Note: the PDK is modified. The flow below ran on ASAP7 with modified .lib files, in which the cells' delays, pin capacitances and power were randomly rescaled. The results are therefore not those of the original ASAP7. The other PDK files (.lef, .gds, wire RC) are unchanged.

**src/rtl/coherence_bus_arbiter_if.sv**
```systemverilog
`default_nettype none
// ---------------------------------------------------------------------------
// coherence_bus_arbiter_if : request/grant bundle between the cache
// controllers, the bus FSM and the coherence bus arbiter.
// Revision: 1.0
// ---------------------------------------------------------------------------
interface coherence_bus_arbiter_if #(
  parameter int ADDR_W = 13
);
  logic              req_0;
  logic [1:0]        op_0;
  logic [ADDR_W-1:0] addr_0;
  logic              req_1;
  logic [1:0]        op_1;
  logic [ADDR_W-1:0] addr_1;
  logic              done;

  logic              gnt_0;
  logic              gnt_1;
  logic              bus_valid;
  logic [1:0]        bus_op;
  logic [ADDR_W-1:0] bus_addr;
  logic              bus_owner;
  logic              timeout_err;

  // Requesters and the bus FSM drive the inputs and observe the grant side.
  modport master (
    output req_0, op_0, addr_0, req_1, op_1, addr_1, done,
    input  gnt_0, gnt_1, bus_valid, bus_op, bus_addr, bus_owner, timeout_err
  );

  modport slave (
    input  req_0, op_0, addr_0, req_1, op_1, addr_1, done,
    output gnt_0, gnt_1, bus_valid, bus_op, bus_addr, bus_owner, timeout_err
  );
endinterface
`default_nettype wire

```
**src/rtl/coherence_bus_arbiter.sv**
```systemverilog
`default_nettype none
// ---------------------------------------------------------------------------
// coherence_bus_arbiter : round-robin owner selection for the snooping bus,
// with latched op/address and a watchdog-forced release.
// Revision: 1.0
// ---------------------------------------------------------------------------
module coherence_bus_arbiter #(
  parameter int ADDR_W      = 13,
  parameter int TIMEOUT_CYC = 16
) (
  input  logic                   clk,
  input  logic                   rst_n,
  coherence_bus_arbiter_if.slave bus_io
);

  localparam int              WD_W         = $clog2(TIMEOUT_CYC);
  localparam logic [WD_W-1:0] C_WD_MAX     = WD_W'(TIMEOUT_CYC - 1);
  localparam logic [1:0]      C_OP_ILLEGAL = 2'b00;

  typedef enum logic [1:0] {
    S_IDLE    = 2'd0,
    S_BUSY    = 2'd1,
    S_RELEASE = 2'd2
  } state_e;

  state_e            state_q;
  logic              ptr_q;
  logic [WD_W-1:0]   wd_q;
  logic              gnt_0_q;
  logic              gnt_1_q;
  logic              valid_q;
  logic [1:0]        op_q;
  logic [ADDR_W-1:0] addr_q;
  logic              owner_q;
  logic              tmo_q;

  logic w_elig_0;
  logic w_elig_1;
  logic w_win_1;

  assign w_elig_0 = bus_io.req_0 && (bus_io.op_0 != C_OP_ILLEGAL);
  assign w_elig_1 = bus_io.req_1 && (bus_io.op_1 != C_OP_ILLEGAL);
  // cpu1 wins when it is alone, or when both contend and the pointer names it.
  assign w_win_1  = w_elig_1 && (!w_elig_0 || ptr_q);

  always_ff @(posedge clk or negedge rst_n) begin
    if (!rst_n) begin
      state_q <= S_IDLE;
      ptr_q   <= 1'b0;
      wd_q    <= '0;
      gnt_0_q <= 1'b0;
      gnt_1_q <= 1'b0;
      valid_q <= 1'b0;
      op_q    <= '0;
      addr_q  <= '0;
      owner_q <= 1'b0;
      tmo_q   <= 1'b0;
    end else begin
      tmo_q <= 1'b0;
      case (state_q)
        S_IDLE: begin
          wd_q <= '0;
          if (w_elig_0 || w_elig_1) begin
            state_q <= S_BUSY;
            gnt_0_q <= !w_win_1;
            gnt_1_q <= w_win_1;
            valid_q <= 1'b1;
            owner_q <= w_win_1;
            op_q    <= w_win_1 ? bus_io.op_1   : bus_io.op_0;
            addr_q  <= w_win_1 ? bus_io.addr_1 : bus_io.addr_0;
          end else begin
            gnt_0_q <= 1'b0;
            gnt_1_q <= 1'b0;
            valid_q <= 1'b0;
            owner_q <= 1'b0;
            op_q    <= '0;
            addr_q  <= '0;
          end
        end

        S_BUSY: begin
          // done takes precedence over a simultaneous watchdog expiry.
          if (bus_io.done || (wd_q == C_WD_MAX)) begin
            state_q <= S_RELEASE;
            tmo_q   <= !bus_io.done;
            ptr_q   <= !owner_q;
            gnt_0_q <= 1'b0;
            gnt_1_q <= 1'b0;
            valid_q <= 1'b0;
            owner_q <= 1'b0;
            op_q    <= '0;
            addr_q  <= '0;
            wd_q    <= '0;
          end else begin
            wd_q <= wd_q + 1'b1;
          end
        end

        S_RELEASE: begin
          state_q <= S_IDLE;
          wd_q    <= '0;
        end

        default: begin
          state_q <= S_IDLE;
          gnt_0_q <= 1'b0;
          gnt_1_q <= 1'b0;
          valid_q <= 1'b0;
          wd_q    <= '0;
        end
      endcase
    end
  end

  assign bus_io.gnt_0       = gnt_0_q;
  assign bus_io.gnt_1       = gnt_1_q;
  assign bus_io.bus_valid   = valid_q;
  assign bus_io.bus_op      = op_q;
  assign bus_io.bus_addr    = addr_q;
  assign bus_io.bus_owner   = owner_q;
  assign bus_io.timeout_err = tmo_q;

  a_gnt_exclusive : assert property (@(posedge clk) disable iff (!rst_n)
    !(gnt_0_q && gnt_1_q));
  a_valid_is_gnt  : assert property (@(posedge clk) disable iff (!rst_n)
    valid_q == (gnt_0_q || gnt_1_q));
  a_legal_op      : assert property (@(posedge clk) disable iff (!rst_n)
    valid_q |-> (op_q != C_OP_ILLEGAL));

endmodule
`default_nettype wire

```
**src/flat_wrapper.sv**
```systemverilog
// flat-port wrapper written by rule: the top's interface ports become plain ports
module coherence_bus_arbiter_flat 
#(
  parameter int ADDR_W      = 13,
  parameter int TIMEOUT_CYC = 16
)
  (clk, rst_n, bus_io_req_0, bus_io_op_0, bus_io_addr_0, bus_io_req_1, bus_io_op_1, bus_io_addr_1, bus_io_done, bus_io_gnt_0, bus_io_gnt_1, bus_io_bus_valid, bus_io_bus_op, bus_io_bus_addr, bus_io_bus_owner, bus_io_timeout_err);
  coherence_bus_arbiter_if #(.ADDR_W(ADDR_W)) bus_io_i ();
  input  logic clk;
  input  logic rst_n;
  input wire logic [$bits(bus_io_i.req_0)-1:0] bus_io_req_0;
  input wire logic [$bits(bus_io_i.op_0)-1:0] bus_io_op_0;
  input wire logic [$bits(bus_io_i.addr_0)-1:0] bus_io_addr_0;
  input wire logic [$bits(bus_io_i.req_1)-1:0] bus_io_req_1;
  input wire logic [$bits(bus_io_i.op_1)-1:0] bus_io_op_1;
  input wire logic [$bits(bus_io_i.addr_1)-1:0] bus_io_addr_1;
  input wire logic [$bits(bus_io_i.done)-1:0] bus_io_done;
  output wire logic [$bits(bus_io_i.gnt_0)-1:0] bus_io_gnt_0;
  output wire logic [$bits(bus_io_i.gnt_1)-1:0] bus_io_gnt_1;
  output wire logic [$bits(bus_io_i.bus_valid)-1:0] bus_io_bus_valid;
  output wire logic [$bits(bus_io_i.bus_op)-1:0] bus_io_bus_op;
  output wire logic [$bits(bus_io_i.bus_addr)-1:0] bus_io_bus_addr;
  output wire logic [$bits(bus_io_i.bus_owner)-1:0] bus_io_bus_owner;
  output wire logic [$bits(bus_io_i.timeout_err)-1:0] bus_io_timeout_err;
  assign bus_io_i.req_0 = bus_io_req_0;
  assign bus_io_i.op_0 = bus_io_op_0;
  assign bus_io_i.addr_0 = bus_io_addr_0;
  assign bus_io_i.req_1 = bus_io_req_1;
  assign bus_io_i.op_1 = bus_io_op_1;
  assign bus_io_i.addr_1 = bus_io_addr_1;
  assign bus_io_i.done = bus_io_done;
  assign bus_io_gnt_0 = bus_io_i.gnt_0;
  assign bus_io_gnt_1 = bus_io_i.gnt_1;
  assign bus_io_bus_valid = bus_io_i.bus_valid;
  assign bus_io_bus_op = bus_io_i.bus_op;
  assign bus_io_bus_addr = bus_io_i.bus_addr;
  assign bus_io_bus_owner = bus_io_i.bus_owner;
  assign bus_io_timeout_err = bus_io_i.timeout_err;
  coherence_bus_arbiter #(.ADDR_W(ADDR_W), .TIMEOUT_CYC(TIMEOUT_CYC)) u_core (.clk(clk), .rst_n(rst_n), .bus_io(bus_io_i));
endmodule
```
**config.mk**
```make
export PLATFORM = asap7
export DESIGN_NAME = coherence_bus_arbiter_flat
export DESIGN_NICKNAME = d
export VERILOG_FILES = /design/src/rtl/coherence_bus_arbiter_if.sv /design/src/rtl/coherence_bus_arbiter.sv /design/src/flat_wrapper.sv
export SDC_FILE = /design/constraint.sdc
export NUM_CORES = 1
export LEC_CHECK = 0
export BUFFER_PORTS_ARGS = -buffer_cell BUFx2_ASAP7_75t_R
export CORE_MARGIN = 0.75
export CORE_UTILIZATION = 50
export CORNER = TC
export CTS_CLUSTER_DIAMETER = 10
export DETAILED_ROUTE_END_ITERATION = 8
export HOLD_SLACK_MARGIN = 10.0
export PLACE_DENSITY = 0.83
export SYNTH_ARGS = -nofsm -noshare
export SYNTH_HDL_FRONTEND = slang
export SYNTH_SLANG_ARGS = --single-unit
export TC_NLDM_LIB_FILES = /design/modified/asap7sc7p5t_AO_RVT_TT_nldm_211120.lib /design/modified/asap7sc7p5t_INVBUF_RVT_TT_nldm_220122.lib /design/modified/asap7sc7p5t_OA_RVT_TT_nldm_211120.lib /design/modified/asap7sc7p5t_SIMPLE_RVT_TT_nldm_211120.lib /design/modified/asap7sc7p5t_SEQ_RVT_TT_nldm_220123.lib
```
**constraint.sdc**
```tcl
# times in ps, capacitances in fF
create_clock -name clk -period 491 [get_ports clk]
set_input_delay 24.55 -clock clk [delete_from_list [all_inputs] [get_ports clk]]
set_output_delay 24.55 -clock clk [all_outputs]
set_load 5 [all_outputs]
```
**asap7_excerpts/config.mk**
```make
# From asap7/config.mk (excerpt)
# A value set with ?= is a default, which the design's own settings replace.
export DONT_USE_CELLS          = *x1p*_ASAP7* *xp*_ASAP7*
export DONT_USE_CELLS          += SDF* ICG*
export IO_PLACER_H             ?= M4
export IO_PLACER_V             ?= M5
export MIN_ROUTING_LAYER       ?= M2
export MIN_CLK_ROUTING_LAYER   ?= M4
export MAX_ROUTING_LAYER       ?= M7
```
**asap7_excerpts/tech.lef**
```lef
# From asap7/lef/asap7_tech_1x_201209.lef (excerpt)
LAYER M2
  TYPE ROUTING ;
  DIRECTION HORIZONTAL ;
  WIDTH 0.018 ;
  PITCH 0.045 0.036 ;
END M2
LAYER M3
  TYPE ROUTING ;
  DIRECTION VERTICAL ;
  PITCH 0.036 ;
  WIDTH 0.018 ;
END M3
LAYER M4
  TYPE ROUTING ;
  DIRECTION HORIZONTAL ;
  PITCH 0.048 ;
  WIDTH 0.024 ;
END M4
LAYER M5
  TYPE ROUTING ;
  DIRECTION VERTICAL ;
  PITCH 0.048 ;
  WIDTH 0.024 ;
END M5
LAYER M6
  TYPE ROUTING ;
  DIRECTION HORIZONTAL ;
  PITCH 0.064 ;
  WIDTH 0.032 ;
END M6
LAYER M7
  TYPE ROUTING ;
  DIRECTION VERTICAL ;
  PITCH 0.064 ;
  WIDTH 0.032 ;
  TYPE ROUTING ;
  DIRECTION VERTICAL ;
END M7
# From asap7/lef/asap7sc7p5t_28_R_1x_220121a.lef (excerpt)
SITE asap7sc7p5t
  CLASS CORE ;
  SIZE 0.054 BY 0.270 ;
END asap7sc7p5t
```
**asap7_excerpts/setRC.tcl**
```tcl
# From asap7/setRC.tcl (excerpt)
# kohm/um and fF/um, for estimates until the routed wires are extracted.
set_layer_rc -layer M2 -resistance 4.62311E-02 -capacitance 1.84542E-01
set_layer_rc -layer M3 -resistance 3.63251E-02 -capacitance 1.53955E-01
set_layer_rc -layer M4 -resistance 2.03083E-02 -capacitance 1.89434E-01
set_layer_rc -layer M5 -resistance 1.93005E-02 -capacitance 1.71593E-01
set_layer_rc -layer M6 -resistance 1.18619E-02 -capacitance 1.76146E-01
set_layer_rc -layer M7 -resistance 1.25311E-02 -capacitance 1.47030E-01
set_wire_rc -signal -resistance 3.23151E-02 -capacitance 1.73323E-01
set_wire_rc -clock -resistance 5.13971E-02 -capacitance 1.44549E-01
```
**asap7_excerpts/modified/cells.lib**
```liberty
/* modified .lib (not the original values) */
/* Excerpt of the modified library that the flow read. Cells: for some kinds of gate, the type with
   the most instances after synthesis of run 1. It also covers part of the worst setup path after
   synthesis of run 1. Some of that path's arcs have their delay table, with only the index points
   near the path's slews and loads. Where several tables fit an arc's edges, the slowest sets its
   delay; tables that set no delay on this path are left out. The other tables are samples, cut to
   their first index points. All files have the units and conditions of the first. Other cells,
   attributes and tables are omitted. */
/* /design/modified/asap7sc7p5t_AO_RVT_TT_nldm_211120.lib (modified) */
library (asap7sc7p5t_AO_RVT_TT_nldm_211120) {
  delay_model : table_lookup;
  capacitive_load_unit (1,ff);
  leakage_power_unit : "1pW";
  time_unit : "1ps";
  voltage_unit : "1V";
  nom_voltage : 0.7;
  lu_table_template (delay_template_7x7_x1) {
    variable_1 : input_net_transition;
    variable_2 : total_output_net_capacitance;
  }
  power_lut_template (power_template_7x7_x1) {
    variable_1 : input_transition_time;
    variable_2 : total_output_net_capacitance;
  }
  cell (AOI21x1_ASAP7_75t_R) {
    area : 0.11664;
    leakage_power () {
      value : 55.862;
    }
    pin (Y) {
      direction : output;
      function : "(!A1 * !B) + (!A2 * !B)";
      timing () {
        related_pin : "B";
        timing_sense : negative_unate;
        timing_type : combinational;
        when : "(A1 * !A2)";
        cell_rise (delay_template_7x7_x1) {
          index_1 ("20, 40");
          index_2 ("0.36, 0.72");
          values ( \
            "12.2925, 13.9878", \
            "15.8273, 18.0198" \
          );
        }
      }
      internal_power () {
        related_pin : "B";
        when : "(!A1 * !A2)";
        rise_power (power_template_7x7_x1) {
          index_1 ("5, 10, 20");
          index_2 ("0.36, 0.72");
          values ( \
            "0.324681, 0.329733", \
            "0.317327, 0.323611", \
            "0.316992, 0.316914" \
          );
        }
      }
    }
    pin (A1) {
      direction : input;
      capacitance : 1.46853;
    }
    pin (A2) {
      direction : input;
      capacitance : 1.27154;
    }
    pin (B) {
      direction : input;
      capacitance : 1.49737;
    }
  }
}
/* /design/modified/asap7sc7p5t_INVBUF_RVT_TT_nldm_220122.lib (modified) */
library (asap7sc7p5t_INVBUF_RVT_TT_nldm_211120) {
  lu_table_template (delay_template_7x7_x1) {
    variable_1 : input_net_transition;
    variable_2 : total_output_net_capacitance;
  }
  cell (BUFx2_ASAP7_75t_R) {
    area : 0.0729;
    leakage_power () {
      value : 75.0343;
    }
    pin (Y) {
      direction : output;
      function : "A";
    }
    pin (A) {
      direction : input;
      capacitance : 0.710591;
    }
  }
  cell (BUFx3_ASAP7_75t_R) {
    area : 0.08748;
    pin (Y) {
      direction : output;
      function : "A";
      timing () {
        related_pin : "A";
        timing_sense : positive_unate;
        timing_type : combinational;
        cell_fall (delay_template_7x7_x1) {
          index_1 ("5, 10, 20");
          index_2 ("2.88, 5.76, 11.52");
          values ( \
            "18.112, 21.7204, 28.1044", \
            "19.7437, 23.3507, 29.7564", \
            "23.2669, 26.8539, 33.0971" \
          );
        }
      }
    }
    pin (A) {
      direction : input;
      capacitance : 0.837355;
    }
  }
  cell (INVx1_ASAP7_75t_R) {
    area : 0.04374;
    leakage_power () {
      value : 29.1605;
    }
    pin (Y) {
      direction : output;
      function : "!A";
      timing () {
        related_pin : "A";
        timing_sense : negative_unate;
        timing_type : combinational;
        cell_rise (delay_template_7x7_x1) {
          index_1 ("5, 10, 20");
          index_2 ("0.72, 1.44");
          values ( \
            "8.63394, 12.3016", \
            "10.8742, 14.5199", \
            "14.4915, 19.0857" \
          );
        }
      }
    }
    pin (A) {
      direction : input;
      capacitance : 0.867899;
    }
  }
}
/* /design/modified/asap7sc7p5t_OA_RVT_TT_nldm_211120.lib (modified) */
library (asap7sc7p5t_OA_RVT_TT_nldm_211120) {
  lu_table_template (delay_template_7x7_x1) {
    variable_1 : input_net_transition;
    variable_2 : total_output_net_capacitance;
  }
  power_lut_template (power_template_7x7_x1) {
    variable_1 : input_transition_time;
    variable_2 : total_output_net_capacitance;
  }
  cell (OA211x2_ASAP7_75t_R) {
    area : 0.11664;
    pin (Y) {
      direction : output;
      function : "(A1 * B * C) + (A2 * B * C)";
      timing () {
        related_pin : "C";
        timing_sense : positive_unate;
        timing_type : combinational;
        when : "(A1 * A2 * B)";
        cell_fall (delay_template_7x7_x1) {
          index_1 ("40, 80, 160");
          index_2 ("1.44, 2.88, 5.76");
          values ( \
            "64.2085, 69.4563, 77.7762", \
            "82.6778, 88.011, 96.3457", \
            "111.584, 117.513, 126.672" \
          );
        }
      }
    }
    pin (A1) {
      direction : input;
      capacitance : 0.571068;
    }
    pin (A2) {
      direction : input;
      capacitance : 0.604782;
    }
    pin (B) {
      direction : input;
      capacitance : 0.46076;
    }
    pin (C) {
      direction : input;
      capacitance : 0.473211;
    }
  }
  cell (OAI22x1_ASAP7_75t_R) {
    area : 0.1458;
    leakage_power () {
      value : 107.326;
    }
    pin (Y) {
      direction : output;
      function : "(!A1 * !A2) + (!B1 * !B2)";
      internal_power () {
        related_pin : "B2";
        when : "(!A1 * A2 * !B1)";
        rise_power (power_template_7x7_x1) {
          index_1 ("5, 10");
          index_2 ("0.72, 1.44, 2.88");
          values ( \
            "0.375222, 0.376042, 0.377564", \
            "0.369283, 0.369426, 0.373519" \
          );
        }
      }
    }
    pin (A1) {
      direction : input;
      capacitance : 1.25222;
    }
    pin (A2) {
      direction : input;
      capacitance : 1.41359;
    }
    pin (B1) {
      direction : input;
      capacitance : 1.14514;
    }
    pin (B2) {
      direction : input;
      capacitance : 1.31249;
    }
  }
}
/* /design/modified/asap7sc7p5t_SIMPLE_RVT_TT_nldm_211120.lib (modified) */
library (asap7sc7p5t_SIMPLE_RVT_TT_nldm_211120) {
  lu_table_template (delay_template_7x7_x1) {
    variable_1 : input_net_transition;
    variable_2 : total_output_net_capacitance;
  }
  cell (AND3x1_ASAP7_75t_R) {
    area : 0.08748;
    leakage_power () {
      value : 55.418;
    }
    pin (Y) {
      direction : output;
      function : "(A * B * C)";
      timing () {
        related_pin : "B";
        timing_sense : positive_unate;
        timing_type : combinational;
        cell_fall (delay_template_7x7_x1) {
          index_1 ("20, 40");
          index_2 ("1.44, 2.88");
          values ( \
            "37.9211, 46.1936", \
            "46.7207, 55.18" \
          );
        }
      }
    }
    pin (A) {
      direction : input;
      capacitance : 0.583857;
    }
    pin (B) {
      direction : input;
      capacitance : 0.547485;
    }
    pin (C) {
      direction : input;
      capacitance : 0.546767;
    }
  }
  cell (NAND2x1_ASAP7_75t_R) {
    area : 0.08748;
    leakage_power () {
      value : 41.9683;
    }
    pin (Y) {
      direction : output;
      function : "(!A) + (!B)";
      timing () {
        related_pin : "A";
        timing_sense : negative_unate;
        timing_type : combinational;
        cell_rise (delay_template_7x7_x1) {
          index_1 ("5, 10");
          index_2 ("0.72, 1.44");
          values ( \
            "10.7922, 13.875", \
            "12.5762, 15.7602" \
          );
        }
      }
    }
    pin (A) {
      direction : input;
      capacitance : 0.990183;
    }
    pin (B) {
      direction : input;
      capacitance : 0.990331;
    }
  }
  cell (NOR2x1_ASAP7_75t_R) {
    area : 0.08748;
    leakage_power () {
      value : 50.8789;
    }
    pin (Y) {
      direction : output;
      function : "(!A * !B)";
      timing () {
        related_pin : "A";
        timing_sense : negative_unate;
        timing_type : combinational;
        cell_rise (delay_template_7x7_x1) {
          index_1 ("5, 10");
          index_2 ("0.72, 1.44");
          values ( \
            "10.8255, 14.098", \
            "12.5793, 15.8777" \
          );
        }
      }
    }
    pin (A) {
      direction : input;
      capacitance : 1.00136;
    }
    pin (B) {
      direction : input;
      capacitance : 1.01718;
    }
  }
  cell (OR3x1_ASAP7_75t_R) {
    area : 0.08748;
    leakage_power () {
      value : 53.3447;
    }
    pin (Y) {
      direction : output;
      function : "(A) + (B) + (C)";
      timing () {
        related_pin : "C";
        timing_sense : positive_unate;
        timing_type : combinational;
        cell_fall (delay_template_7x7_x1) {
          index_1 ("10, 20");
          index_2 ("2.88, 5.76, 11.52");
          values ( \
            "49.4349, 62.5709, 87.0639", \
            "52.0703, 65.2492, 89.7421" \
          );
        }
      }
    }
    pin (A) {
      direction : input;
      capacitance : 0.786707;
    }
    pin (B) {
      direction : input;
      capacitance : 0.735572;
    }
    pin (C) {
      direction : input;
      capacitance : 0.735953;
    }
  }
  cell (TIEHIx1_ASAP7_75t_R) {
    area : 0.04374;
    leakage_power () {
      value : 0.57871;
    }
    pin (H) {
      direction : output;
      function : "1";
    }
  }
  cell (XNOR2x2_ASAP7_75t_R) {
    area : 0.16038;
    leakage_power () {
      value : 175.037;
    }
    pin (Y) {
      direction : output;
      function : "(A * B) + (!A * !B)";
      timing () {
        related_pin : "A";
        timing_sense : positive_unate;
        timing_type : combinational;
        when : "B";
        cell_rise (delay_template_7x7_x1) {
          index_1 ("5, 10, 20");
          index_2 ("1.44, 2.88");
          values ( \
            "30.8349, 36.0387", \
            "32.4606, 37.6638", \
            "35.6262, 40.8121" \
          );
        }
      }
    }
    pin (A) {
      direction : input;
      capacitance : 0.904569;
    }
    pin (B) {
      direction : input;
      capacitance : 0.874524;
    }
  }
}
/* /design/modified/asap7sc7p5t_SEQ_RVT_TT_nldm_220123.lib (modified) */
library (asap7sc7p5t_SEQ_RVT_TT_nldm_220123) {
  lu_table_template (delay_template_7x7) {
    variable_1 : input_net_transition;
    variable_2 : total_output_net_capacitance;
  }
  power_lut_template (passive_power_template_7x1) {
    variable_1 : input_transition_time;
  }
  cell (DFFASRHQNx1_ASAP7_75t_R) {
    area : 0.37908;
    leakage_power () {
      value : 248.157;
    }
    pin (QN) {
      direction : output;
      function : "IQN";
      timing () {
        related_pin : "CLK";
        timing_sense : non_unate;
        timing_type : rising_edge;
        cell_fall (delay_template_7x7) {
          index_1 ("5, 10, 20");
          index_2 ("1.44, 2.88");
          values ( \
            "91.8501, 106.201", \
            "94.5755, 108.934", \
            "99.8827, 114.244" \
          );
        }
      }
    }
    pin (CLK) {
      direction : input;
      capacitance : 0.490673;
      internal_power () {
        when : "(!D * !RESETN * !SETN * !QN)";
        rise_power (passive_power_template_7x1) {
          index_1 ("5, 10, 20");
          values ( \
            "0.288375, 0.285237, 0.279966" \
          );
        }
      }
    }
    pin (D) {
      direction : input;
      capacitance : 0.59538;
    }
    pin (RESETN) {
      direction : input;
      capacitance : 0.784177;
    }
    pin (SETN) {
      direction : input;
      capacitance : 1.14422;
    }
    ff (IQN,IQNN) {
      clear : "!SETN";
      clocked_on : "CLK";
      next_state : "!D";
      preset : "!RESETN";
    }
  }
}
```
# results with the modified .lib
# == Yosys cells after proc, flatten, opt, wreduce, memory -nomap -nowiden ==
# Index checks and enable logic that the tools add are counted.
# totals
out_inout_bits,20
wordCells,58
register_bits,27
input_bits,35
# op_classes
n_reduce_logical,18
n_addsub,1
mux,23
n_eq_ne,5
n_bitwise,1
# ops
operator,n
$mux W13,3
$pmux W13 S2,1
$mux W2,5
$pmux W1 S3,3
$mux W4,2
$pmux W2 S2,2
$reduce_and A2 Y1,4
$mux W1,6
$reduce_bool A2 Y1,3
$add A4 B1 Y4 const B,1
$eq A4 B4 Y1 const B,1
$logic_not A1 Y1,4
$ne A2 B1 Y1 const B,2
$logic_and A1 B1 Y1,3
$logic_or A1 B1 Y1,3
$eq A2 B1 Y1 const B,1
$eq A2 B2 Y1 const B,1
$logic_not A2 Y1,1
$pmux W1 S2,1
$not A1 Y1,1

# == Longest topological paths before layout ==
# Gate-level depths: netlist of run 1.
# depth
ltp_word,8
ltp_mapped,6
ltp_nobuf,4

# == Worst setup path after synthesis of run 1 ==
# Ideal clock, no wire load.
# synth_path
kind,register to register
startpoint,register u_core.ptr_q
endpoint,"register u_core.gnt_1_q, in the netlist u_core.bus_io.gnt_1"
path_slack_ps,154.7
setup_time_ps,41.8
period_less_slack_ps,336.3
t_arrival_ps,294.5
path_stages_with_launch,6
required_time_ps,449.2
path_cell_list,DFFASRHQNx1 OA211x2 BUFx3 OR3x1 AND3x1 AOI21x1
# synth_via
elab_chain_cells,4
# synth_rtl
item,line,source
from (decl),coherence_bus_arbiter.sv:27,logic ptr_q;
from (signal assigned),coherence_bus_arbiter.sv:86,ptr_q <= !owner_q;
$logic_or A1 B1 Y1,coherence_bus_arbiter.sv:44,assign w_win_1 = w_elig_1 && (!w_elig_0 || ptr_q);
$logic_and A1 B1 Y1,coherence_bus_arbiter.sv:44,
$mux W1,coherence_bus_arbiter.sv:63,if (w_elig_0 || w_elig_1) begin
$pmux W1 S3,coherence_bus_arbiter.sv:60,case (state_q)
to (signal assigned),coherence_bus_arbiter.sv:66,gnt_1_q <= w_win_1;
to (decl),coherence_bus_arbiter.sv:30,logic gnt_1_q;
# Every way passes these cells.
# A chain may end at the register's enable or synchronous reset.

# == Worst setup path after layout of run 1 ==
# layout_path
startpoint,register u_core.ptr_q
endpoint,"register u_core.addr_q[1], in the netlist u_core.bus_io.bus_addr[1]"
# layout_via
elab_chain_cells,5
# layout_rtl
item,line,source
$logic_or A1 B1 Y1,coherence_bus_arbiter.sv:44,
$logic_and A1 B1 Y1,coherence_bus_arbiter.sv:44,
$mux W13,coherence_bus_arbiter.sv:70,addr_q <= w_win_1 ? bus_io.addr_1 : bus_io.addr_0;
$mux W13,coherence_bus_arbiter.sv:63,
$pmux W13 S2,coherence_bus_arbiter.sv:60,
to (signal assigned),coherence_bus_arbiter.sv:70,
to (decl),coherence_bus_arbiter.sv:33,logic [ADDR_W-1:0] addr_q;
# Every way passes these cells.

# == Use of the excerpt's cells after synthesis of run 1 ==
# synth_cells_by_type
lib_cell,n,total_area_um2
DFFASRHQNx1,27,10.235
INVx1,23,1.006
AOI21x1,19,2.216
OAI22x1,15,2.187
NAND2x1,4,0.350
NOR2x1,3,0.262
BUFx2,3,0.219
AND3x1,2,0.175
BUFx3,2,0.175
OR3x1,2,0.175
XNOR2x2,1,0.160
OA211x2,1,0.117
TIEHIx1,1,0.044
types not in the excerpt (11),31,3.703
all cells,134,21.024

# == Slew, load and delay along the worst setup path after synthesis of run 1 ==
# Ideal clock, no wire load.
# synth_launch
kind,register to register
launch_clk_at_ps,0.0
# synth_arcs
lib_cell,pins,edge_in_out,input_slew_ps,load_fF,arc_delay_ps
DFFASRHQNx1,CLK -> QN,rise -> fall,0.0,1.46,89.4
OA211x2,C -> Y,fall -> fall,44.1,0.84,63.9
BUFx3,A -> Y,fall -> fall,17.6,6.91,27.3
OR3x1,C -> Y,fall -> fall,19.2,3.27,53.7
AND3x1,B -> Y,fall -> fall,38.1,1.49,46.2
AOI21x1,B -> Y,fall -> rise,23.7,0.60,14.1
# synth_path_end
t_arrival_ps,294.5
required_time_ps,449.2
path_slack_ps,154.7

# results with the modified .lib
==> results of run 1 <==
cells by family (layout without fill, tap and decap cells):
group | count (synthesis) | count (layout) | synth area share [%]
other cells | 1 | 27 | 0.2080
compound gates | 59 | 59 | 33.63
xor+xnor | 1 | 1 | 0.7628
flops | 27 | 27 | 48.68
simple gates | 16 | 16 | 8.252
buf+inv | 30 | 143 | 8.460
cells in the final DEF (no fill, tap or decap), drive strengths merged, types with 2 or more instances in the layout:
cell type and instances:
OAI21 5, AO21 3, INV 23, OAI22 15, DFFASRHQN 27, OR3 2
TIEHI 27, AOI21 19, OA21 15, BUF 120, AND4 2, NAND2 4
NOR2 4, AND3 2
state kept, by name, indices dropped and copies added (netlist names), 2 cells and up:
register,cells
u_core.bus_io.bus_op,2
u_core.bus_io.bus_addr,13
u_core.wd_q,4
u_core.state_q,2
worst paths after layout:
kind	start	endpoint	slack [ps]	cells after the start
worst max-delay path	u_core.ptr_q	u_core.bus_io.bus_addr[1]	77	6
worst min-delay path	bus_io_done	u_core.bus_io.timeout_err	12	5
worst max register to register	u_core.ptr_q	u_core.bus_io.bus_addr[1]	77	6
worst min register to register	u_core.bus_io.bus_valid	u_core.bus_io.bus_valid	89	1
max in group asynchronous	rst_n	u_core.bus_io.bus_addr[8]	433	5
min in group asynchronous	rst_n	u_core.bus_io.bus_addr[3]	21	5
power by group:
part	switching, mW	total [mW]	internal, mW	leakage [nW]
combinational	0.108	0.179	0.0717	8.88
clock	0.0201	0.0298	0.00971	0.150
sequential	0.0250	0.117	0.0924	3.62
layout make-up:
class                   instances  area [um^2]
multi-input cells              76        8.967
clock buffers                   4       0.2916
inverters                      23        1.006
repair buffers                116        8.486
fillers                       188        8.398
well taps                      46        1.341
flip-flops and latches         27        10.24
tie cells                      27        1.181
Yosys cell counts:
cell type	number
AND3x1	2
AND4x1	1
AND4x2	1
AO21x1	3
AOI211x1	1
AOI21x1	19
BUFx12f	1
BUFx2	3
BUFx3	2
BUFx4f	1
DFFASRHQNx1	27
INVx1	23
NAND2x1	4
NAND3x2	1
NOR2x1	3
NOR2x2	1
OA211x2	1
OA21x2	15
OAI21x1	5
OAI22x1	15
OR3x1	2
OR4x2	1
TIEHIx1	1
XNOR2x2	1
per-stage QoR:
step                std cells  hold slack [ps]  util (%)
finish                    319            11.65     78.96
detailed placement        255            29.28     67.26
global route              319            10.18     78.96
floorplan                 160           -8.887         -
CTS                       315            10.26     78.22
global placement          255            27.93     67.26
repair_timing:
item,CTS,global route
hold buffers,56,4
endpoints found under the setup margin,0,0
hold endpoints to repair,44,4
per-layer routing:
metal  part of all wire (%)  wire (um)
M7                        0          0
M6                        0          0
M2                       28        136
M4                      9.0         44
M3                       56        274
M5                      6.4         31
tightest hold or removal path: cells and delay by family:
kind / cells / cell delay, ps
simple gates: 1 / 16
buf+inv: 4 / 56
==> impl_metrics.toml, run 1 <==
[logic_synthesis]
syn_area_um2 = 21.02
synth.distinct_cells = 24
ys_seq_area_share_pct = 48.68
synth_warnings = 1
syn_inst = 134
avgSynthCellArea_um2 = 0.1569
synth_top_area_share_pct = 48.68
yosys.area.top_type = "DFFASRHQNx1"
ys_ff_latch = 27
synth_area_leaders = "DFFASRHQNx1 49%, AOI21x1 11%, OAI22x1 10%, OA21x2 7.3%, INVx1 4.8%"

[grt]
grt_busiest_layer = "M3"
m4_usage_pct = 2.921
first_global_vias = 1932
grt_pass1_wl_um = 818
grt_overflow_total = 0
grt_max_degree = 28
grt.m3_usage_pct = 23.36
gr-usage-m2_pct = 16.19
track_usage_pct = 9.678

[floorplan]
io_pins = 55
die_height_um = 7.984
design.core.area_um2 = 39.91
die_w_um = 7.984
initial_core_util_pct = 52.69
die_area_um2 = 63.74
rows = 23

[route]
ant_nets = 0
wire_per_inst_um = 1.527
firstDrtPassIters = 4
drcViolationCount = 0
route.vias.total = 1868
totalWireLength_um = 487
drtIter0Drc = 24
vias_per_cell = 5.856

[cts]
cts_resized = 0
numCtsBuffers = 3
cts.path.max_buffers = 2
cts_post_setup_buffers_inserted = 0
cts_tree = "done"
cts_num_sinks = 27
clockRootBuffer = "BUFx2"
htreeDepth = 1
clk_latency_ps = 50
path_clk_slew_ps = 44

[worst_hold_path]
min-delay-path-class = "input pin to flip-flop"

[critical_path]
slowest_stage = "DFFASRHQNx1"
arrival_ps = 446
cp_common_cell = "BUFx2"
criticalPathCategory = "flip-flop to flip-flop"
max_stage_delay_ps = 112
worst_path_dominant_cell_family = "compound AO/OA/AOI/OAI gates"
critPathLaunchType = "flip-flop"
end_kind = "flip-flop"
cp.required_ps = 522
critical_path.max_fanout = 17
crit_chain = "OA211x2 -> NOR2x2 -> AOI21x1 -> BUFx2 -> OAI22x1 -> BUFx2"
cp_num_buf_inv = 2

[run_status]
outcome = "finished clean"

[job]
max-cap-violations = 0

[sta]
timing.slew.headroom_pct = 42.01
rsz0062_at_grt = "no"
tightest_slew_ps = 185.6
finalMaxSlewViolations = 0
tns_ps = 0
setup_viol = 0
period_minus_slack_ps = 414.3
hold_violations = 0
period_share_pct = 84.38
setup_ws_ps = 76.68
max_freq_mhz = 2414
finClkSkew_ps = 5.220

[layout]
fin_area_um2 = 31.51
drive_gt1_share_pct = 51.65
fin_nets = 309
diodes = 0
area_growth_pct = 49.86

[place]
place_congestion = 0.5186
hpwlAfterDp_um = 325.3
io_buffers = 54
pre_cts_slack_ps = 120.5
placed_area_um2 = 26.84

[power]
leakage_nw = 12.65
fin_total_pwr_uw = 326.7
peakVddDrop_v = 0.003536
pwr_density_cell_nw_per_um2 = 10370
No activity file was read; power rests on OpenSTA's default activity.
==> inputs of run 2 (changes only) <==
ABC_AREA = 1   (was default)
CORE_UTILIZATION = 48   (was 50)
PLACE_DENSITY = 0.82   (was 0.83)
clock period = 356 ps   (was 491 ps; I/O delays follow)
# results with the modified .lib
==> impl_metrics.toml, run 2 <==
[sta]
period_share_pct = 96.68
hold_violations = 0
tns_ps = 0
finClkSkew_ps = 6.050
rsz0062_at_grt = "no"
max_freq_mhz = 2906
timing.slew.headroom_pct = 62.34
finalMaxSlewViolations = 0
period_minus_slack_ps = 344.2
tightest_slew_ps = 120.5
setup_viol = 0

[place]
hpwlAfterDp_um = 334.2
place_congestion = 0.5174
io_buffers = 54

[grt]
grt_overflow_total = 0
grt_pass1_wl_um = 860
first_global_vias = 2203
grt_max_degree = 28
track_usage_pct = 8.805

[logic_synthesis]
synthTopCellsByCount = "57 x NAND2x1, 56 x INVx1, 27 x DFFASRHQNx1, 18 x AOI21x1, 9 x NAND2x2"
yosys.area.top_type = "DFFASRHQNx1"
syn_inst = 201
syn_area_um2 = 24.51
synth.distinct_cells = 22
synthFlopType = "DFFASRHQNx1"
synth.most_common_cell = "NAND2x1"
avgSynthCellArea_um2 = 0.1219
ys_seq_area_share_pct = 41.76
synth_warnings = 1
synth_top_area_share_pct = 41.76
synthAdderAreaFrac_pct = 0
synth_comb_area_leader = "simple AND/OR/NAND/NOR gates"
synth_compound_area_share_pct = 13.86
ys_ff_latch = 27
synth-simple-area-share_pct = 30.81
synth_area_leaders = "DFFASRHQNx1 42%, NAND2x1 20%, INVx1 10%, AOI21x1 8.6%, NAND2x2 5.4%"
synth_xor_area_share_pct = 0.6544
async_flop_share_pct = 100.0

[route]
firstDrtPassIters = 2
ant_nets = 0
vias_per_cell = 4.985
drtIter0Drc = 22
route.vias.total = 2019
totalWireLength_um = 497
drcViolationCount = 0
wire_per_inst_um = 1.227

[floorplan]
die_w_um = 8.645
rows = 26
die_area_um2 = 74.74
initial_core_util_pct = 48.98
design.core.area_um2 = 50.04
io_pins = 55
die_height_um = 8.645

[layout]
fin_nets = 389
final_common_cell = "BUFx2"
diodes = 0
largest_reg_flops = 13
area_growth_pct = 48.42
layout_common_cells = "125 x BUFx2, 57 x NAND2x1, 56 x INVx1"
drive_gt1_share_pct = 42.21
n_fill_cell = 287

[cts]
numCtsBuffers = 3
cts_num_sinks = 27
cts.path.max_buffers = 2
path_clk_slew_ps = 50
cts_tree = "done"
clk_latency_ps = 53
cts_resized = 0
clockRootBuffer = "BUFx2"
htreeDepth = 1

[critical_path]
end_kind = "flip-flop"
criticalPathCategory = "flip-flop to flip-flop"
critPathLaunchType = "flip-flop"
max_stage_delay_ps = 125
critical_path.max_fanout = 16
slowest_stage = "DFFASRHQNx1"
cp.required_ps = 391
arrival_ps = 379
crit_chain = "NOR2x1 -> NAND3x1 -> AO31x2 -> NAND2x1 -> NAND2x2 -> BUFx2"

[power]
fin_total_pwr_uw = 531.4
peakVddDrop_v = 0.003453
pwr_density_cell_nw_per_um2 = 14610
leakage_nw = 14.47

[worst_hold_path]
min-delay-path-class = "input pin to flip-flop"

[job]
max-cap-violations = 0

[run_status]
outcome = "finished clean"
[run 2: worst paths after layout]
check / start / to / slack [ps] / cells past startpoint
min reg2reg: u_core.ptr_q / u_core.ptr_q / 96 / 1
max: u_core.wd_q[1] / u_core.bus_io.bus_addr[10] / 12 / 6
max reg2reg: u_core.wd_q[1] / u_core.bus_io.bus_addr[10] / 12 / 6
min in group asynchronous: rst_n / u_core.bus_io.bus_addr[10] / 25 / 6
max in group asynchronous: rst_n / u_core.bus_io.gnt_0 / 287 / 6
min: bus_io_addr_1[4] / u_core.bus_io.bus_addr[4] / 12 / 7
[run 2: power breakdown]
group / total (mW) / leakage, nW / switching (mW) / internal (mW)
Sequential: 0.155 / 3.68 / 0.0178 / 0.137
Combinational: 0.335 / 10.6 / 0.200 / 0.135
Clock: 0.0416 / 0.156 / 0.0300 / 0.0116
[run 2: cells by family after synthesis]
| group | after synthesis |
|---|---|
| AND/OR/NAND/NOR | 78 |
| buffers and inverters | 64 |
| AO/OA/AOI/OAI | 30 |
| flip-flops | 27 |
| XOR/XNOR | 1 |
| other | 1 |
[run 2: routing by layer]
metal	track usage (%)	up-vias	routed length, um
M2	15.52	1030	156
M5	4.353	0	32
M1	-	848	-
M6	0	0	0
M3	20.41	108	266
M7	0	-	0
M4	2.180	33	42
[run 2: area by class of cell]
cell class	count	area (um^2)	share of cell area [%]
Clock buffer	3	0.2187	0.6012
Clock inverter	1	0.07290	0.2004
Inverter	59	2.654	7.295
Multi-Input combinational cell	109	11.11	30.54
Sequential cell	27	10.24	28.14
Tap cell	52	1.516	4.168
Tie cell	27	1.181	3.246
Timing Repair Buffer	127	9.390	25.81
[run 2: repair_timing]
item | in CTS | in global routing
setup buffers | 0 | 1
setup endpoints to repair | 0 | 1
hold buffers | 68 | 0
hold endpoints to repair | 50 | 0
[run 2: per-stage QoR]
stage	cells	util (%)	cell area (um^2)	hold slack, ps	setup WS [ps]
after floorplan	227	-	25.65	-15.64	28.44
after global placement	332	62.03	31.04	21.03	36.78
after detailed placement	332	62.03	31.04	21.16	28.35
after CTS	404	72.52	36.29	11.93	10.11
after global routing	405	72.70	36.38	12.80	0.03841
final	405	72.70	36.38	12.33	11.84
[run 2: critical path, delay by kind of cell (launching register included)]
kind / cells / cell delay, ps
compound gates: 1 / 59
buf+inv: 1 / 19
flops: 1 / 125
simple gates: 4 / 120
==> inputs of run 3 (changes only) <==
ABC_AREA = default   (was 1)
CORE_UTILIZATION = 50   (was 48)
PLACE_DENSITY = 0.83   (was 0.82)
clock period = 410 ps   (was 356 ps; I/O delays follow)
# results with the modified .lib
==> impl_metrics.toml, run 3 (synthesis gave the netlist of run 1 again) <==
[cts]
clockRootBuffer = "BUFx2"
numCtsBuffers = 3
clk_latency_ps = 54
htreeDepth = 1
cts_tree = "done"
cts_num_sinks = 27
cts.path.max_buffers = 2
path_clk_slew_ps = 51

[grt]
grt_max_degree = 28
grt_pass1_wl_um = 869
grt_overflow_total = 0
first_global_vias = 2014
track_usage_pct = 10.36

[floorplan]
die_height_um = 7.984
initial_core_util_pct = 52.69
die_area_um2 = 63.74
design.core.area_um2 = 39.91
io_pins = 55
die_w_um = 7.984
rows = 23

[sta]
hold_violations = 0
rsz0062_at_grt = "no"
setup_viol = 0
setup_ws_ps = 32.17
tns_ps = 0
finClkSkew_ps = 7.693
tightest_slew_ps = 136.3
finalMaxSlewViolations = 0
timing.slew.headroom_pct = 57.40
period_share_pct = 92.15
period_minus_slack_ps = 377.8
max_freq_mhz = 2647

[layout]
drive_gt1_share_pct = 53.52
final_common_cell = "BUFx2"
layout_common_cells = "122 x BUFx2, 27 x DFFASRHQNx1, 27 x TIEHIx1"
area_growth_pct = 54.72
diodes = 0
fin_nets = 320
largest_reg_flops = 13

[power]
pwr_density_cell_nw_per_um2 = 12810
leakage_nw = 13.49
peakVddDrop_v = 0.004077
fin_total_pwr_uw = 416.6

[route]
drtIter0Drc = 20
vias_per_cell = 5.900
ant_nets = 0
wire_per_inst_um = 1.633
totalWireLength_um = 539
route.vias.total = 1947
firstDrtPassIters = 4
drcViolationCount = 0

[critical_path]
criticalPathCategory = "flip-flop to flip-flop"
crit_chain = "OA211x2 -> BUFx3 -> NOR2x2 -> BUFx6f -> AOI21x1 -> BUFx2 -> OAI22x1 -> BUFx2"
critical_path.max_fanout = 16
end_kind = "flip-flop"
cp_common_cell = "BUFx2"
max_stage_delay_ps = 114
slowest_stage = "DFFASRHQNx1"
cp.required_ps = 442
arrival_ps = 409
cp_num_buf_inv = 4
worst_path_dominant_cell_family = "flip-flops"
critPathLaunchType = "flip-flop"

[job]
max-cap-violations = 0

[place]
hpwlAfterDp_um = 337
place_congestion = 0.5091
io_buffers = 54
pre_cts_slack_ps = 58.37

[worst_hold_path]
min-delay-path-class = "input pin to async pin"

[run_status]
outcome = "finished clean"
run 3: cell count changes in the layout (fill, tap and decap cells not counted), moves of 2 or more:
cell and change:
NAND2x1 -53, INVx1 -33, OAI22x1 +15, OA21x2 +14, NAND2x2 -9, AO21x1 -4
BUFx2 -3, BUFx3 +3, NOR2x1 -3, AND2x2 -2, INVx2 -2, OAI21x1 +2
OR3x1 +2
run 3: what timing repair did:
item                                   in CTS  in global routing
gates resized for setup                     0                  0
setup endpoints to repair                   0                  1
hold buffers                               65                  0
setup buffers                               0                  3
endpoints found under the hold margin      44                  0
run 3: per-layer routing:
layer	track usage, %	part of all wire [%]	wire length, um
M7	0	0	0
M6	0	0	0
M5	4.345	5.0	27
M4	2.222	9.3	50
M3	24.49	57	307
M2	18.85	29	154
run 3: worst paths after layout:
check                                    start                         to  slack, ps  depth (start not counted)
worst max-delay path              u_core.ptr_q  u_core.bus_io.bus_addr[0]         32                          8
worst min-delay path                     rst_n             u_core.wd_q[2]         10                          5
worst max register to register    u_core.ptr_q  u_core.bus_io.bus_addr[0]         32                          8
worst min register to register  u_core.wd_q[3]             u_core.wd_q[3]         87                          1
max in group asynchronous                rst_n    u_core.bus_io.bus_op[0]        354                          5
min in group clk                bus_io_op_0[0]    u_core.bus_io.bus_op[0]         13                          5
run 3: area by class of cell:
cell class | instances | area (um^2)
tie | 27 | 1.181
inverter | 23 | 1.006
sequential | 27 | 10.24
multi-input combinational | 76 | 8.967
fill | 162 | 7.377
tap | 46 | 1.341
timing repair buffer | 127 | 9.433
clock buffer | 4 | 0.3645
run 3: worst reg2reg max path: cells and delay by family (launching register included):
family	cells	stage delay (ps)
flip-flops	1	114
AND/OR/NAND/NOR	1	27
AO/OA/AOI/OAI	3	101
buffers and inverters	4	112
run 3: metrics by stage:
step	hold WS [ps]	cell area [um^2]	utilization (%)	cells
after floorplan	-12.94	22.16	-	160
after global placement	24.34	27.10	67.92	258
after detailed placement	25.30	27.10	67.92	258
after CTS	10.67	32.21	80.71	327
after global routing	10.92	32.53	81.51	330
final	10.41	32.53	81.51	330
run 3: where the power goes:
part           internal, mW  leakage [nW]  switching, mW
Clock                0.0162         0.225         0.0261
Sequential            0.111          3.62         0.0283
Combinational        0.0983          9.65          0.137
